This design was run with a modified .lib file in place of the original IHP SG13G2 PDK's. Gate delays, capacitances and power were changed (see the excerpt below), so these are not the results of the original IHP SG13G2. The PDK's .lef, .gds and wire RC files are unchanged.

## src/rtl/noc_merge_arbiter.sv

```systemverilog
// rtl/noc_merge_arbiter.sv - two-requester round-robin merge into one registered output stage
module noc_merge_arbiter #(
  parameter int W  = 11,
  parameter int CW = 8
) (
  input  logic          CLK,
  input  logic          RESET,
  input  logic [W-1:0]  in0_data,
  input  logic          in0_route,
  input  logic          in0_valid,
  output logic          in0_ready,
  input  logic [W-1:0]  in1_data,
  input  logic          in1_route,
  input  logic          in1_valid,
  output logic          in1_ready,
  output logic [W-1:0]  out_data,
  output logic          out_route,
  output logic          out_src,
  output logic          out_valid,
  input  logic          out_ready,
  output logic [CW-1:0] gnt_cnt0,
  output logic [CW-1:0] gnt_cnt1
);

  typedef enum logic {
    ST_EMPTY = 1'b0,
    ST_FULL  = 1'b1
  } state_t;

  state_t        r_state;
  logic          r_prio;
  logic [W-1:0]  r_data;
  logic          r_route;
  logic          r_src;
  logic [CW-1:0] r_cnt0;
  logic [CW-1:0] r_cnt1;

  logic          w_load_en;
  logic          w_gnt0;
  logic          w_gnt1;
  logic          w_accept;
  logic          w_cnt0_max;
  logic          w_cnt1_max;

  // Grant decode: the output register may load when empty or draining; reset blocks all grants.
  always_comb begin
    w_load_en  = !RESET && ((r_state == ST_EMPTY) || out_ready);
    w_gnt0     = w_load_en && in0_valid && (!in1_valid || !r_prio);
    w_gnt1     = w_load_en && in1_valid && (!in0_valid ||  r_prio);
    w_accept   = w_gnt0 || w_gnt1;
    w_cnt0_max = (r_cnt0 == {CW{1'b1}});
    w_cnt1_max = (r_cnt1 == {CW{1'b1}});
  end

  assign in0_ready = w_gnt0;
  assign in1_ready = w_gnt1;

  // Output FSM, packet register, round-robin pointer and saturating grant counters.
  always_ff @(posedge CLK) begin
    if (RESET) begin
      r_state <= ST_EMPTY;
      r_prio  <= 1'b0;
      r_data  <= '0;
      r_route <= 1'b0;
      r_src   <= 1'b0;
      r_cnt0  <= '0;
      r_cnt1  <= '0;
    end else begin
      case (r_state)
        ST_EMPTY: begin
          if (w_accept) r_state <= ST_FULL;
        end
        ST_FULL: begin
          // A new accept while draining keeps the stage full with no bubble.
          if (out_ready && !w_accept) r_state <= ST_EMPTY;
        end
        default: r_state <= ST_EMPTY;
      endcase

      if (w_gnt0) begin
        r_data  <= in0_data;
        r_route <= in0_route;
        r_src   <= 1'b0;
        r_prio  <= 1'b1;
      end else if (w_gnt1) begin
        r_data  <= in1_data;
        r_route <= in1_route;
        r_src   <= 1'b1;
        r_prio  <= 1'b0;
      end

      if (w_gnt0 && !w_cnt0_max) r_cnt0 <= r_cnt0 + CW'(1);
      if (w_gnt1 && !w_cnt1_max) r_cnt1 <= r_cnt1 + CW'(1);
    end
  end

  assign out_valid = (r_state == ST_FULL);
  assign out_data  = r_data;
  assign out_route = r_route;
  assign out_src   = r_src;
  assign gnt_cnt0  = r_cnt0;
  assign gnt_cnt1  = r_cnt1;

endmodule

```

## config.mk

```make
export PLATFORM = ihp-sg13g2
export DESIGN_NAME = noc_merge_arbiter
export DESIGN_NICKNAME = d
export VERILOG_FILES = /design/src/rtl/noc_merge_arbiter.sv
export SDC_FILE = /design/constraint.sdc
export NUM_CORES = 1
export LEC_CHECK = 0
export BUFFER_PORTS_ARGS = -buffer_cell sg13g2_buf_2
export CORE_MARGIN = 20
export CORE_UTILIZATION = 30
export DETAILED_ROUTE_END_ITERATION = 6
export LIB_FILES = /design/modified/sg13g2_stdcell_typ_1p20V_25C.lib
export PLACE_DENSITY = 0.6
export SYNTH_ARGS = -nofsm -noshare
export SYNTH_HDL_FRONTEND = slang
export SYNTH_SLANG_ARGS = --single-unit
```

## constraint.sdc

```tcl
create_clock -name CLK -period 3.7 [get_ports CLK]
set_input_delay 0.555 -clock CLK [delete_from_list [all_inputs] [get_ports CLK]]
set_output_delay 0.555 -clock CLK [all_outputs]
set_load 0.01 [all_outputs]
```

## ihp-sg13g2_excerpts/config.mk

```make
# From ihp-sg13g2/config.mk (excerpt)
# The design's config.mk overrides what is set with ?=.
export DONT_USE_CELLS += \
sg13g2_lgcp_1 \
sg13g2_sighold \
sg13g2_slgcp_1 \
sg13g2_dfrbp_2
export IO_PLACER_V ?= Metal2
export IO_PLACER_H ?= Metal3
export MIN_ROUTING_LAYER    ?= Metal2
export MAX_ROUTING_LAYER    ?= Metal5
```

## ihp-sg13g2_excerpts/tech.lef

```lef
# From ihp-sg13g2/lef/sg13g2_tech.lef (excerpt)
LAYER Metal2
  TYPE ROUTING ;
  DIRECTION VERTICAL ;
  PITCH 0.48 ;
  WIDTH 0.20 ;
END Metal2
LAYER Metal3
  TYPE ROUTING ;
  DIRECTION HORIZONTAL ;
  PITCH 0.42 ;
  WIDTH 0.20 ;
END Metal3
LAYER Metal4
  TYPE ROUTING ;
  DIRECTION VERTICAL ;
  PITCH 0.48 ;
  WIDTH 0.20 ;
END Metal4
LAYER Metal5
  TYPE ROUTING ;
  DIRECTION HORIZONTAL ;
  PITCH 0.42 ;
  WIDTH 0.20 ;
END Metal5
# From ihp-sg13g2/lef/sg13g2_stdcell.lef (excerpt)
SITE CoreSite
  CLASS CORE ;
  SIZE 0.48 BY 3.78 ;
END CoreSite
```

## ihp-sg13g2_excerpts/setRC.tcl

```tcl
# From ihp-sg13g2/setRC.tcl (excerpt)
# kohm/um and pF/um, for estimates until the routed wires are extracted.
set_layer_rc -layer Metal2 -resistance 2.53519E-03 -capacitance 1.69121E-04
set_layer_rc -layer Metal3 -resistance 1.54329E-03 -capacitance 1.82832E-04
set_layer_rc -layer Metal4 -resistance 6.31424E-04 -capacitance 1.66454E-04
set_layer_rc -layer Metal5 -resistance 6.84051E-04 -capacitance 8.57431E-05
set_wire_rc -signal -resistance 2.07259E-03 -capacitance 1.73072E-04
set_wire_rc -clock -resistance 2.48603E-03 -capacitance 1.44812E-04
```

## ihp-sg13g2_excerpts/modified/cells.lib

```liberty
/* modified .lib (not the original values) */
/* Excerpt of the modified library that the flow read. It holds, for a selection of cell families,
   the type with the most total area after synthesis (run 1). It also covers part of the worst setup
   path after layout (run 1). Delay tables are given for some arcs of that path, cut to the rows and
   columns near its slews and loads. Where several tables fit an arc's edges, the slowest sets its
   delay; tables that set no delay on this path are left out. The other tables are samples, cut to
   their first index points. Other cells, attributes and tables are omitted. */
/* /design/modified/sg13g2_stdcell_typ_1p20V_25C.lib (modified) */
library (sg13g2_stdcell_typ_1p20V_25C) {
  delay_model : table_lookup;
  capacitive_load_unit (1,pf);
  leakage_power_unit : "1pW";
  time_unit : "1ns";
  voltage_unit : "1V";
  input_threshold_pct_fall : 50;
  input_threshold_pct_rise : 50;
  nom_voltage : 1.2;
  output_threshold_pct_fall : 50;
  output_threshold_pct_rise : 50;
  slew_lower_threshold_pct_fall : 20;
  slew_lower_threshold_pct_rise : 20;
  slew_upper_threshold_pct_fall : 80;
  slew_upper_threshold_pct_rise : 80;
  power_lut_template (POWER_7x7ds1) {
    variable_1 : input_transition_time;
    variable_2 : total_output_net_capacitance;
  }
  lu_table_template (TIMING_DELAY_7x7ds1) {
    variable_1 : input_net_transition;
    variable_2 : total_output_net_capacitance;
  }
  power_lut_template (passive_POWER_7x1ds1) {
    variable_1 : input_transition_time;
  }
  cell (sg13g2_a21o_1) {
    area : 12.7008;
    pin (X) {
      direction : "output";
      function : "((A1*A2)+B1)";
      timing () {
        related_pin : "A2";
        timing_sense : positive_unate;
        timing_type : combinational;
        when : "!B1";
        cell_fall (TIMING_DELAY_7x7ds1) {
          index_1 ("0.0186, 0.0966, 0.174");
          index_2 ("0.001, 0.0234");
          values ( \
            "0.152841, 0.25085", \
            "0.200342, 0.299352", \
            "0.233401, 0.334502" \
          );
        }
      }
    }
    pin (A1) {
      direction : "input";
      capacitance : 0.0026904;
    }
    pin (A2) {
      direction : "input";
      capacitance : 0.00277927;
    }
    pin (B1) {
      direction : "input";
      capacitance : 0.00260531;
    }
  }
  cell (sg13g2_a21oi_1) {
    area : 9.072;
    cell_leakage_power : 116.767;
    pin (Y) {
      direction : "output";
      function : "!((A1*A2)+B1)";
      internal_power () {
        related_pin : "B1";
        rise_power (POWER_7x7ds1) {
          index_1 ("0.0186, 0.0966, 0.174");
          index_2 ("0.001, 0.0234");
          values ( \
            "0.00187406, 0.00224798", \
            "0.00182439, 0.00204001", \
            "0.00195308, 0.00197604" \
          );
        }
      }
    }
    pin (A1) {
      direction : "input";
      capacitance : 0.00298378;
    }
    pin (A2) {
      direction : "input";
      capacitance : 0.003019;
    }
    pin (B1) {
      direction : "input";
      capacitance : 0.00284951;
    }
  }
  cell (sg13g2_and4_1) {
    area : 14.5152;
    cell_leakage_power : 144.314;
    pin (X) {
      direction : "output";
      function : "(A*B*C*D)";
      timing () {
        related_pin : "A";
        timing_sense : positive_unate;
        timing_type : combinational;
        cell_rise (TIMING_DELAY_7x7ds1) {
          index_1 ("0.0186, 0.0966, 0.174");
          index_2 ("0.001, 0.0234, 0.039");
          values ( \
            "0.151331, 0.261545, 0.32215", \
            "0.191334, 0.302459, 0.362957", \
            "0.224005, 0.33635, 0.397251" \
          );
        }
      }
    }
    pin (A) {
      direction : "input";
      capacitance : 0.00229868;
    }
    pin (B) {
      direction : "input";
      capacitance : 0.00242092;
    }
    pin (C) {
      direction : "input";
      capacitance : 0.00241645;
    }
    pin (D) {
      direction : "input";
      capacitance : 0.00242418;
    }
  }
  cell (sg13g2_buf_1) {
    area : 7.2576;
    cell_leakage_power : 111.42;
    pin (X) {
      direction : "output";
      function : "A";
      timing () {
        related_pin : "A";
        timing_sense : positive_unate;
        timing_type : combinational;
        cell_rise (TIMING_DELAY_7x7ds1) {
          index_1 ("0.0186, 0.0966, 0.174");
          index_2 ("0.0234, 0.039, 0.0648");
          values ( \
            "0.14991, 0.206558, 0.300065", \
            "0.193996, 0.250738, 0.344097", \
            "0.222013, 0.278646, 0.372163" \
          );
        }
      }
    }
    pin (A) {
      direction : "input";
      capacitance : 0.00172018;
    }
  }
  cell (sg13g2_buf_2) {
    area : 9.072;
    pin (X) {
      direction : "output";
      function : "A";
      timing () {
        related_pin : "A";
        timing_sense : positive_unate;
        timing_type : combinational;
        cell_rise (TIMING_DELAY_7x7ds1) {
          index_1 ("0.0966, 0.174");
          index_2 ("0.001, 0.0468");
          values ( \
            "0.121561, 0.21414", \
            "0.153053, 0.247558" \
          );
        }
        cell_fall (TIMING_DELAY_7x7ds1) {
          index_1 ("0.0186, 0.0966, 0.174");
          index_2 ("0.001, 0.0468, 0.078");
          values ( \
            "0.079362, 0.159338, 0.205018", \
            "0.126527, 0.208194, 0.253984", \
            "0.157537, 0.241679, 0.287668" \
          );
        }
      }
    }
    pin (A) {
      direction : "input";
      capacitance : 0.00199064;
    }
  }
  cell (sg13g2_dfrbpq_1) {
    area : 48.9888;
    cell_leakage_power : 377.782;
    pin (Q) {
      direction : "output";
      function : "IQ";
      timing () {
        related_pin : "CLK";
        timing_sense : non_unate;
        timing_type : rising_edge;
        cell_rise (TIMING_DELAY_7x7ds1) {
          index_1 ("0.0186, 0.0966, 0.174");
          index_2 ("0.001, 0.0234");
          values ( \
            "0.232905, 0.330118", \
            "0.288886, 0.386956", \
            "0.327132, 0.425023" \
          );
        }
      }
    }
    pin (CLK) {
      direction : "input";
      capacitance : 0.00274198;
      internal_power () {
        rise_power (passive_POWER_7x1ds1) {
          index_1 ("0.0186, 0.0966");
          values ( \
            "0.0118201, 0.0114067" \
          );
        }
      }
    }
    pin (D) {
      direction : "input";
      capacitance : 0.00140542;
    }
    pin (RESET_B) {
      direction : "input";
      capacitance : 0.00503579;
    }
    ff (IQ,IQN) {
      clear : "RESET_B'";
      clocked_on : "CLK";
      next_state : "D";
    }
  }
  cell (sg13g2_inv_1) {
    area : 5.4432;
    cell_leakage_power : 54.8128;
    pin (Y) {
      direction : "output";
      function : "!(A)";
    }
    pin (A) {
      direction : "input";
      capacitance : 0.00229396;
    }
  }
  cell (sg13g2_inv_4) {
    area : 10.8864;
    pin (Y) {
      direction : "output";
      function : "!(A)";
      timing () {
        related_pin : "A";
        timing_sense : negative_unate;
        timing_type : combinational;
        cell_rise (TIMING_DELAY_7x7ds1) {
          index_1 ("0.0186, 0.0966, 0.174");
          index_2 ("0.001, 0.0936, 0.156");
          values ( \
            "0.0172113, 0.0869419, 0.13165", \
            "0.031998, 0.130629, 0.177067", \
            "0.03911, 0.16515, 0.21717" \
          );
        }
      }
    }
    pin (A) {
      direction : "input";
      capacitance : 0.00897688;
    }
  }
  cell (sg13g2_mux2_1) {
    area : 18.144;
    cell_leakage_power : 192.144;
    pin (X) {
      direction : "output";
      function : "(!S*A0)+(S*A1)";
      timing () {
        related_pin : "A0";
        timing_sense : positive_unate;
        timing_type : combinational;
        cell_rise (TIMING_DELAY_7x7ds1) {
          index_1 ("0.0186, 0.0966");
          index_2 ("0.001, 0.0234");
          values ( \
            "0.120532, 0.228273", \
            "0.174713, 0.282962" \
          );
        }
      }
    }
    pin (A0) {
      direction : "input";
      capacitance : 0.002002;
    }
    pin (A1) {
      direction : "input";
      capacitance : 0.00207692;
    }
    pin (S) {
      direction : "input";
      capacitance : 0.00363622;
    }
  }
  cell (sg13g2_nand2_1) {
    area : 7.2576;
    cell_leakage_power : 55.247;
    pin (Y) {
      direction : "output";
      function : "!(A*B)";
      timing () {
        related_pin : "A";
        timing_sense : negative_unate;
        timing_type : combinational;
        cell_rise (TIMING_DELAY_7x7ds1) {
          index_1 ("0.0186, 0.0966");
          index_2 ("0.001, 0.0234");
          values ( \
            "0.0233995, 0.0894661", \
            "0.0450168, 0.133398" \
          );
        }
      }
      internal_power () {
        related_pin : "B";
        rise_power (POWER_7x7ds1) {
          index_1 ("0.0186, 0.0966");
          index_2 ("0.001, 0.0234");
          values ( \
            "0.00203324, 0.00218702", \
            "0.00187423, 0.00204513" \
          );
        }
      }
    }
    pin (A) {
      direction : "input";
      capacitance : 0.00279935;
    }
    pin (B) {
      direction : "input";
      capacitance : 0.00288878;
    }
  }
  cell (sg13g2_nor3_1) {
    area : 9.072;
    cell_leakage_power : 53.2471;
    pin (Y) {
      direction : "output";
      function : "!(A+B+C)";
      timing () {
        related_pin : "A";
        timing_sense : negative_unate;
        timing_type : combinational;
        cell_rise (TIMING_DELAY_7x7ds1) {
          index_1 ("0.0186, 0.0966, 0.174");
          index_2 ("0.001, 0.0234");
          values ( \
            "0.109776, 0.394111", \
            "0.146346, 0.433267", \
            "0.168556, 0.464297" \
          );
        }
      }
    }
    pin (A) {
      direction : "input";
      capacitance : 0.00295076;
    }
    pin (B) {
      direction : "input";
      capacitance : 0.00296181;
    }
    pin (C) {
      direction : "input";
      capacitance : 0.00284078;
    }
  }
  cell (sg13g2_o21ai_1) {
    area : 9.072;
    cell_leakage_power : 86.1152;
    pin (Y) {
      direction : "output";
      function : "!((A1+A2)*B1)";
      timing () {
        related_pin : "A1";
        timing_sense : negative_unate;
        timing_type : combinational;
        cell_rise (TIMING_DELAY_7x7ds1) {
          index_1 ("0.0186, 0.0966, 0.174");
          index_2 ("0.001, 0.0234, 0.039");
          values ( \
            "0.0668415, 0.223627, 0.330984", \
            "0.0953483, 0.256032, 0.363672", \
            "0.113884, 0.283765, 0.391799" \
          );
        }
      }
    }
    pin (A1) {
      direction : "input";
      capacitance : 0.0023938;
    }
    pin (A2) {
      direction : "input";
      capacitance : 0.00237183;
    }
    pin (B1) {
      direction : "input";
      capacitance : 0.00227884;
    }
  }
  cell (sg13g2_or3_2) {
    area : 14.5152;
    cell_leakage_power : 86.8963;
    pin (X) {
      direction : "output";
      function : "(A+B+C)";
      timing () {
        related_pin : "C";
        timing_sense : positive_unate;
        timing_type : combinational;
        cell_fall (TIMING_DELAY_7x7ds1) {
          index_1 ("0.0186, 0.0966");
          index_2 ("0.001, 0.0468");
          values ( \
            "0.161865, 0.262083", \
            "0.194619, 0.294625" \
          );
        }
      }
    }
    pin (A) {
      direction : "input";
      capacitance : 0.00206855;
    }
    pin (B) {
      direction : "input";
      capacitance : 0.00201723;
    }
    pin (C) {
      direction : "input";
      capacitance : 0.00191737;
    }
  }
  cell (sg13g2_tiehi) {
    area : 7.2576;
    cell_leakage_power : 55.1628;
    pin (L_HI) {
      direction : "output";
      function : "1";
    }
  }
}
```

Results with the modified .lib:
### Yosys cells after proc, flatten, opt, wreduce, memory -nomap -nowiden

Cells that the tools add are included.

| cells by class | value |
|---|---|
| add/subtract/negate cells | 2 |
| equality and inequality tests | 2 |
| mux-type cells | 9 |
| bitwise gates (word level) | 1 |
| reduce and logical (&&, ||, !) cells | 21 |

Operator list:

| cell | number |
|---|---|
| 11-bit 2-to-1 mux | 2 |
| 8-bit by 1-bit adder with 8-bit output, second input constant | 2 |
| 8-bit == test, second input constant | 2 |
| 1-bit logical AND | 8 |
| 1-bit logical NOT | 7 |
| 1-bit 2-to-1 mux | 6 |
| 1-bit logical OR | 4 |
| 1-bit one-hot mux with 2 select lines | 1 |
| 2-bit nonzero test | 1 |
| 2-bit OR reduction | 1 |
| 1-bit NOT | 1 |

| storage, ports and cells | value |
|---|---|
| bits in registers | 31 |
| bits of input ports | 29 |
| output and inout port bits | 32 |
| word-level logic and storage cells | 42 |

### Depth between registers and ports, before layout

Gate-level depths: netlist (run 1).

| depth | value |
|---|---|
| word-level depth | 10 |
| mapped depth | 7 |
| depth with buffers taken out | 5 |

### Least setup slack after synthesis (run 1)

OpenSTA, ideal clock, no wires.

| timing | value |
|---|---|
| kind | input to output |
| start | input port in1_valid |
| end | output port in0_ready |
| arrival | 1208 ps |
| data required time | 3145 ps |
| path slack | 1937 ps |
| stages | 5 |
| path buffers | 2 |
| cell sequence | a21o_1 -> or3_2 -> buf_2 -> inv_4 -> buf_8 |

| between the ends | value |
|---|---|
| longest elaborated chain between the ends | 3 |

Ends and longest elaborated chain:

| element | line | RTL |
|---|---|---|
| start: declaration | 14 | `input logic in1_valid,` |
| 1-bit logical NOT | 48 | `w_gnt0 = w_load_en && in0_valid && (!in1_valid \|\| !r_prio);` |
| 1-bit logical OR | 48 |  |
| 1-bit logical AND | 48 |  |
| end: declaration | 11 | `output logic in0_ready,` |

No other way between the ends.

### Worst setup path in the final report (run 1)

Same ends and word-level chain as after synthesis.

### The excerpt's cells in the synthesized netlist (run 1)

Cells by type:

| cell | number | area of all instances (µm²) |
|---|---|---|
| dfrbpq_1 | 31 | 1518.7 |
| a21oi_1 | 37 | 335.7 |
| nand2_1 | 18 | 130.6 |
| o21ai_1 | 14 | 127.0 |
| nor3_1 | 10 | 90.7 |
| and4_1 | 4 | 58.1 |
| mux2_1 | 3 | 54.4 |
| buf_1 | 7 | 50.8 |
| inv_1 | 9 | 49.0 |
| buf_2 | 4 | 36.3 |
| or3_2 | 1 | 14.5 |
| a21o_1 | 1 | 12.7 |
| inv_4 | 1 | 10.9 |
| tiehi | 1 | 7.3 |
| types not in the excerpt (14) | 43 | 451.8 |
| total | 184 | 2948.4 |

### Worst setup path after layout (run 1), arc by arc

Extracted parasitics: loads include the wires, and delays are computed at the effective capacitance, not at the whole load.

| launch | value |
|---|---|
| kind | input to output |
| input arrival | 0.5550 ns |

Arcs:

| cell | pins | edges | input wire delay (ns) | input slew (ns) | fanout | load capacitance (pF) | cell delay (ns) | arrival at the output (ns) |
|---|---|---|---|---|---|---|---|---|
| buf_2 | A -> X | fall -> fall | 0.0000 | 0.0001 | 4 | 0.0156 | 0.0934 | 0.6485 |
| a21o_1 | A2 -> X | fall -> fall | 0.0002 | 0.0459 | 3 | 0.0124 | 0.2193 | 0.8679 |
| or3_2 | C -> X | fall -> fall | 0.0001 | 0.0819 | 3 | 0.0163 | 0.2219 | 1.0898 |
| inv_4 | A -> Y | fall -> rise | 0.0001 | 0.0658 | 4 | 0.0141 | 0.0384 | 1.1284 |
| buf_1 | A -> X | rise -> rise | 0.0001 | 0.0302 | 7 | 0.0252 | 0.1629 | 1.2914 |
| buf_2 | A -> X | rise -> rise | 0.0003 | 0.1413 | 1 | 0.0154 | 0.1691 | 1.4608 |

| end of the path | value |
|---|---|
| arrival | 1.4611 ns |
| data required time | 3.1450 ns |
| path slack | 1.6839 ns |

Results with the modified .lib:
==> impl_metrics.yaml, run 1 <==
logic_synthesis:
  synth_warnings: 1
  ys_types: 28
  synth_cells: 184
  netlist_area_um2: 2950
  synth.avg_cell_area_um2: 16.0
  ys_seq_elements: 31
  yosysSeqAreaShare: 0.515
pwr:
  clock_power_share: 0.232
  power_frac_seq: 0.691
  pwr-share-comb: 0.077
  swShare: 0.158
  internal-power_mw: 0.617
  leakage_nw: 333
  totalPowerFinal_mw: 0.733
  p_switching_mw: 0.116
  powerDensity_nw_per_um2: 191
  ir_worst_vdd_mv: 1.33
floorplanning:
  io_pins: 61
  die_w_um: 139
  start_util: 0.316
  dieArea_um2: 19400
  nWellTaps: 0
  coreArea_um2: 9340
  die_h_um: 139
  num_rows: 25
cells_and_area:
  final_nets: 316
  diodes: 0
  drive_gt1_frac: 0.259
  multi_input_area_um2: 1250
  n_fill_cell: 611
  regArea_um2: 1520
  synthToLayoutAreaGrowth_pct: 30.5
drt:
  wire_per_inst_um: 23.7
  wl_metal2_um: 3820
  routed-wl-metal3_um: 2870
  drtIter0Drc: 131
  routed_wl_um: 6780
  vias_per_cell: 5.38
  vias: 1540
  firstDrtPassIters: 4
  wl_metal4_um: 91
  drc: 0
  ant_nets: 0
timing:
  drv_fanout: 0
  final.min_clock_period_ns: 2.02
  fmax_mhz: 496
  final.setup.tns_ns: 0
  timing.slew.headroom: 0.820
  rsz0062_at_grt: "false"
  finalSetupViolCount: 0
  slew_violations: 0
  hold_viol_final: 0
  fin_crit_sh: 0.545
  worstMarginPinSlew_ns: 0.452
  fin_skew_ns: 0.00675
setup_path:
  startpoint: "in1_valid"
  crit_type: "primary input to output port"
  crit_fanout: 7
  crit_path_start_kind: "primary input"
  crit_required_ns: 3.14
  reg2reg_from: "r_prio"
  end_kind: "output port"
  crit_arrival_ns: 1.46
cts:
  cts_buffer_depth: 2
  hold_buffers: 0
  cts-resized-gates: 0
  clk_pin_slew_ns: 0.05
  cts_setup_buffers: 0
  h-tree-depth: 3
  cts_buffers: 9
  cts_tree: "done"
  cts.sinks: 31
  insertion_delay_ns: 0.29
  clockRootBuffer: "buf_4"
global_routing:
  grt_pass1_vias: 1640
  grt_first_pass_wirelength_um: 10600
  grt-ovfl-total: 0
  grt_max_degree: 9
  grtUsageTotal: 0.0503
  antenna_found_initial: 0
worst_hold_path:
  hp-class: "flip-flop to flip-flop"
  holdCritStartpoint: "out_data[3]"
placed_design:
  portBuffers: 60
  gp_congestion: 0.516
  hpwl_um: 5460
outcome:
  outcome: "completed"
job:
  max-cap-violations: 0
## cell usage in the layout, fill, tap and decap left out
| cell type | instances |
|---|---|
| dfrbpq_1 | 31 |
| nand2b_1 | 2 |
| nor4_2 | 1 |
| a21o_1 | 1 |
| buf_1 | 14 |
| nand3_1 | 5 |
| nor2_1 | 11 |
| nand2_1 | 18 |
| inv_1 | 9 |
| and2_1 | 3 |
| nand4_1 | 7 |
| o21ai_1 | 14 |
| nand3b_1 | 1 |
| tiehi | 31 |
| or3_2 | 1 |
| mux2_1 | 3 |
| or2_1 | 1 |
| nor3_2 | 1 |
| buf_4 | 10 |
| nor3_1 | 10 |
| a21oi_1 | 37 |
| buf_2 | 60 |
| nor4_1 | 2 |
| inv_4 | 1 |
| and4_1 | 4 |
| a221oi_1 | 3 |
| nor2b_1 | 2 |
| and3_1 | 3 |
## power groups by stage
stage / registers, mW / logic (mW) / clock network (mW)
floorplan: 0.516 / 0.0269 / 0
global placement: 0.514 / 0.0564 / 0
detailed placement: 0.514 / 0.0566 / 0
CTS: 0.507 / 0.0571 / 0.175
global route: 0.507 / 0.0637 / 0.190
finish: 0.507 / 0.0565 / 0.170
## critical path, cell delays in order
cell,delay [ns]
buf_2,0.09
a21o_1,0.22
or3_2,0.22
inv_4,0.04
buf_1,0.16
buf_2,0.17
## state kept, by name, indices dropped and copies added (netlist names)
| name | cells |
|---|---|
| out_src | 1 |
| out_route | 1 |
| out_valid | 1 |
| out_data | 11 |
| gnt_cnt1 | 8 |
| r_prio | 1 |
| gnt_cnt0 | 8 |
## through the flow
stage                     instances  setup WS [ns]  instance area, µm²  utilization  hold slack [ns]
final                           286           1.68                3850        0.412            0.433
after global routing            286           1.59                3850        0.412            0.459
after CTS                       286           1.67                3850        0.412            0.439
after detailed placement        276           1.63                3700        0.396            0.416
after global placement          276           1.68                3700        0.396            0.410
after floorplan                 214           1.94                3170            -            0.435
## per-layer routing
metal | vias up | track usage | part of all wire
Metal1 | 847 | - | -
Metal2 | 685 | 0.134 | 0.56
Metal3 | 8 | 0.0745 | 0.42
Metal4 | 0 | 0 | 0.013
Metal5 | - | 0 | 0
## final timing paths
check	to	slack, ns	depth (start not counted)
max	in0_ready	1.68	6
min	out_data[3]	0.43	2
max reg2reg	out_data[6]	2.01	7
min reg2reg	out_data[3]	0.43	2
## layout make-up
cell class | instances | share of cell area
inverter | 10 | 0.0156
sequential | 31 | 0.395
tie | 31 | 0.0585
clock buffer | 10 | 0.0377
timing repair buffer | 74 | 0.168
multi-input combinational | 130 | 0.325
## cells in the mapped netlist
| master | instances | share of area |
|---|---|---|
| o21ai_1 | 14 | 0.043 |
| nor2_1 | 11 | 0.027 |
| a221oi_1 | 3 | 0.015 |
| buf_1 | 7 | 0.017 |
| nand3_1 | 5 | 0.015 |
| and2_1 | 3 | 0.0092 |
| mux2_1 | 3 | 0.018 |
| nand2_1 | 18 | 0.044 |
| nor4_1 | 2 | 0.0074 |
| nor2b_1 | 2 | 0.0062 |
| nor4_2 | 1 | 0.0074 |
| nor3_2 | 1 | 0.0055 |
| and4_1 | 4 | 0.020 |
| inv_1 | 9 | 0.017 |
| nor3_1 | 10 | 0.031 |
| dfrbpq_1 | 31 | 0.52 |
| or2_1 | 1 | 0.0031 |
| nand2b_1 | 2 | 0.0062 |
| tiehi | 1 | 0.0025 |
| nand3b_1 | 1 | 0.0043 |
| or3_2 | 1 | 0.0049 |
| a21oi_1 | 37 | 0.11 |
| inv_4 | 1 | 0.0037 |
| buf_2 | 4 | 0.012 |
| a21o_1 | 1 | 0.0043 |
| and3_1 | 3 | 0.013 |
| buf_8 | 1 | 0.0080 |
| nand4_1 | 7 | 0.026 |
## kinds of logic (layout without fill, tap and decap cells)
kind of cell / Yosys count / in the layout / synth area share
compound gates: 55 / 55 / 0.176
simple gates: 72 / 72 / 0.230
other cells: 1 / 31 / 0.00246
mux: 3 / 3 / 0.0185
buf+inv: 22 / 94 / 0.0578
flops: 31 / 31 / 0.515
(Power assumes the default switching activity.)
==> inputs of run 2 (changes only) <==
Clock period 3.7 ns to 2.08 ns, I/O delays scaled along.
Results with the modified .lib:
==> run 2 against run 1 <==
Final cell count is 0.35% lower. Sequential power is 78% higher. Hold slack worse by 0.19 ns. Clock skew hardly changed. Critical path depth is 1 lower. First-iteration DRC count is 22% lower. Core utilization is 0.078 points lower. Sequential share of layout area is 0.075 points higher. Count of clock-buffer cells in the layout stayed put. Die area stayed put. Largest cell class unchanged. Largest power group unchanged.
==> impl_metrics.yaml, run 2 (same netlist as run 1, synthesis figures left out) <==
job:
  max-cap-violations: 0
timing:
  final.setup.tns_ns: 0
  slew_violations: 0
  worstMarginPinSlew_ns: 0.464
  finalSetupViolCount: 0
  timing.hold.ws_ns: 0.247
  drv_fanout: 0
  rsz0062_at_grt: "false"
  fin_crit_sh: 0.882
  fin_skew_ns: 0.00682
  fmax_mhz: 545
  hold_viol_final: 0
  final.min_clock_period_ns: 1.83
  timing.slew.headroom: 0.815
cts:
  insertion_delay_ns: 0.29
  hold_buffers: 0
  cts.sinks: 31
  clockRootBuffer: "buf_4"
  cts_buffer_depth: 2
  cts-resized-gates: 0
  cts_buffers: 9
  h-tree-depth: 3
  clk_pin_slew_ns: 0.05
  cts_tree: "done"
  cts_setup_buffers: 0
pwr:
  ir_worst_vdd_mv: 2.21
  powerDensity_nw_per_um2: 338
  totalPowerFinal_mw: 1.30
  leakage_nw: 332
cells_and_area:
  n_fill_cell: 608
  final_nets: 315
  synthToLayoutAreaGrowth_pct: 30.2
  final_cell_mix: "buf_2, a21oi_1, dfrbpq_1, tiehi, nand2_1"
  multi_input_area_um2: 1250
  diodes: 0
  largest_reg_flops: 11
  regArea_um2: 1520
  layout_commonest_cell: "buf_2"
  drive_gt1_frac: 0.260
setup_path:
  end_kind: "output port"
  reg2reg_from: "gnt_cnt0[0]"
  crit_path_start_kind: "flip-flop"
  r2r-end: "gnt_cnt0[6]"
  r2r_slack_ns: 0.42
  crit_required_ns: 1.77
  reg2regPathDepth: 4
  crit_type: "flip-flop to output port"
  crit_fanout: 8
  crit_arrival_ns: 1.52
drt:
  drc: 0
  vias_per_cell: 5.31
  drtIter0Drc: 102
  ant_nets: 0
  vias: 1514
  wire_per_inst_um: 23.3
  routed_wl_um: 6630
  firstDrtPassIters: 4
global_routing:
  grt_pass1_vias: 1578
  grtUsageTotal: 0.0488
  antenna_found_initial: 0
  grt_first_pass_wirelength_um: 10300
  grt_max_degree: 9
  grt-ovfl-total: 0
worst_hold_path:
  worstHoldEndpoint: "gnt_cnt0[1]"
  min_delay_path_depth: 2
  hp-class: "primary input to flip-flop"
  holdCritStartpoint: "RESET"
floorplanning:
  dieArea_um2: 19400
  start_util: 0.316
  die_w_um: 139
  num_rows: 25
  io_pins: 61
  coreArea_um2: 9340
  nWellTaps: 0
  die_h_um: 139
outcome:
  outcome: "completed"
placed_design:
  hpwl_um: 5360
  portBuffers: 60
  gp_congestion: 0.511
run 2: report_power, final:
group,total (mW),switching (mW),internal [mW]
registers,0.901,0.00893,0.892
clock network,0.298,0.135,0.162
logic,0.0983,0.0564,0.0419
run 2: layout make-up:
class / instances / area share
Tie cell: 31 / 0.0586
Multi-Input combinational cell: 130 / 0.326
Inverter: 10 / 0.0156
Timing Repair Buffer: 73 / 0.166
Sequential cell: 31 / 0.396
Clock buffer: 10 / 0.0378
run 2: per-layer routing:
layer	track usage	wire length (µm)	up-vias
Metal5	0	0	-
Metal4	0	77	0
Metal3	0.0723	2700	19
Metal2	0.130	3850	649
Metal1	-	-	846
run 2: stage by stage:
step	util	instance area [µm²]	cells	worst slack, ns
finish	0.411	3840	285	0.245
global route	0.411	3840	285	0.114
CTS	0.411	3840	285	0.208
detailed placement	0.395	3690	275	0.365
global placement	0.395	3690	275	0.401
floorplan	-	3170	214	0.671
run 2: how the worst max path moves through the flow:
stage	from	to	cells after the start
after floorplan	in1_valid	gnt_cnt0[6]	4
after detailed placement	RESET	out_route	7
after global routing	r_prio	in0_ready	5
after global placement	in1_valid	in0_ready	6
final	r_prio	in0_ready	5
after CTS	r_prio	in0_ready	5
run 2: worst max-delay path, cell delays in order, from the launching register on:
cell and delay (ns):
dfrbpq_1 0.30, a21o_1 0.23, or3_2 0.26, inv_4 0.05, buf_1 0.21, buf_2 0.18
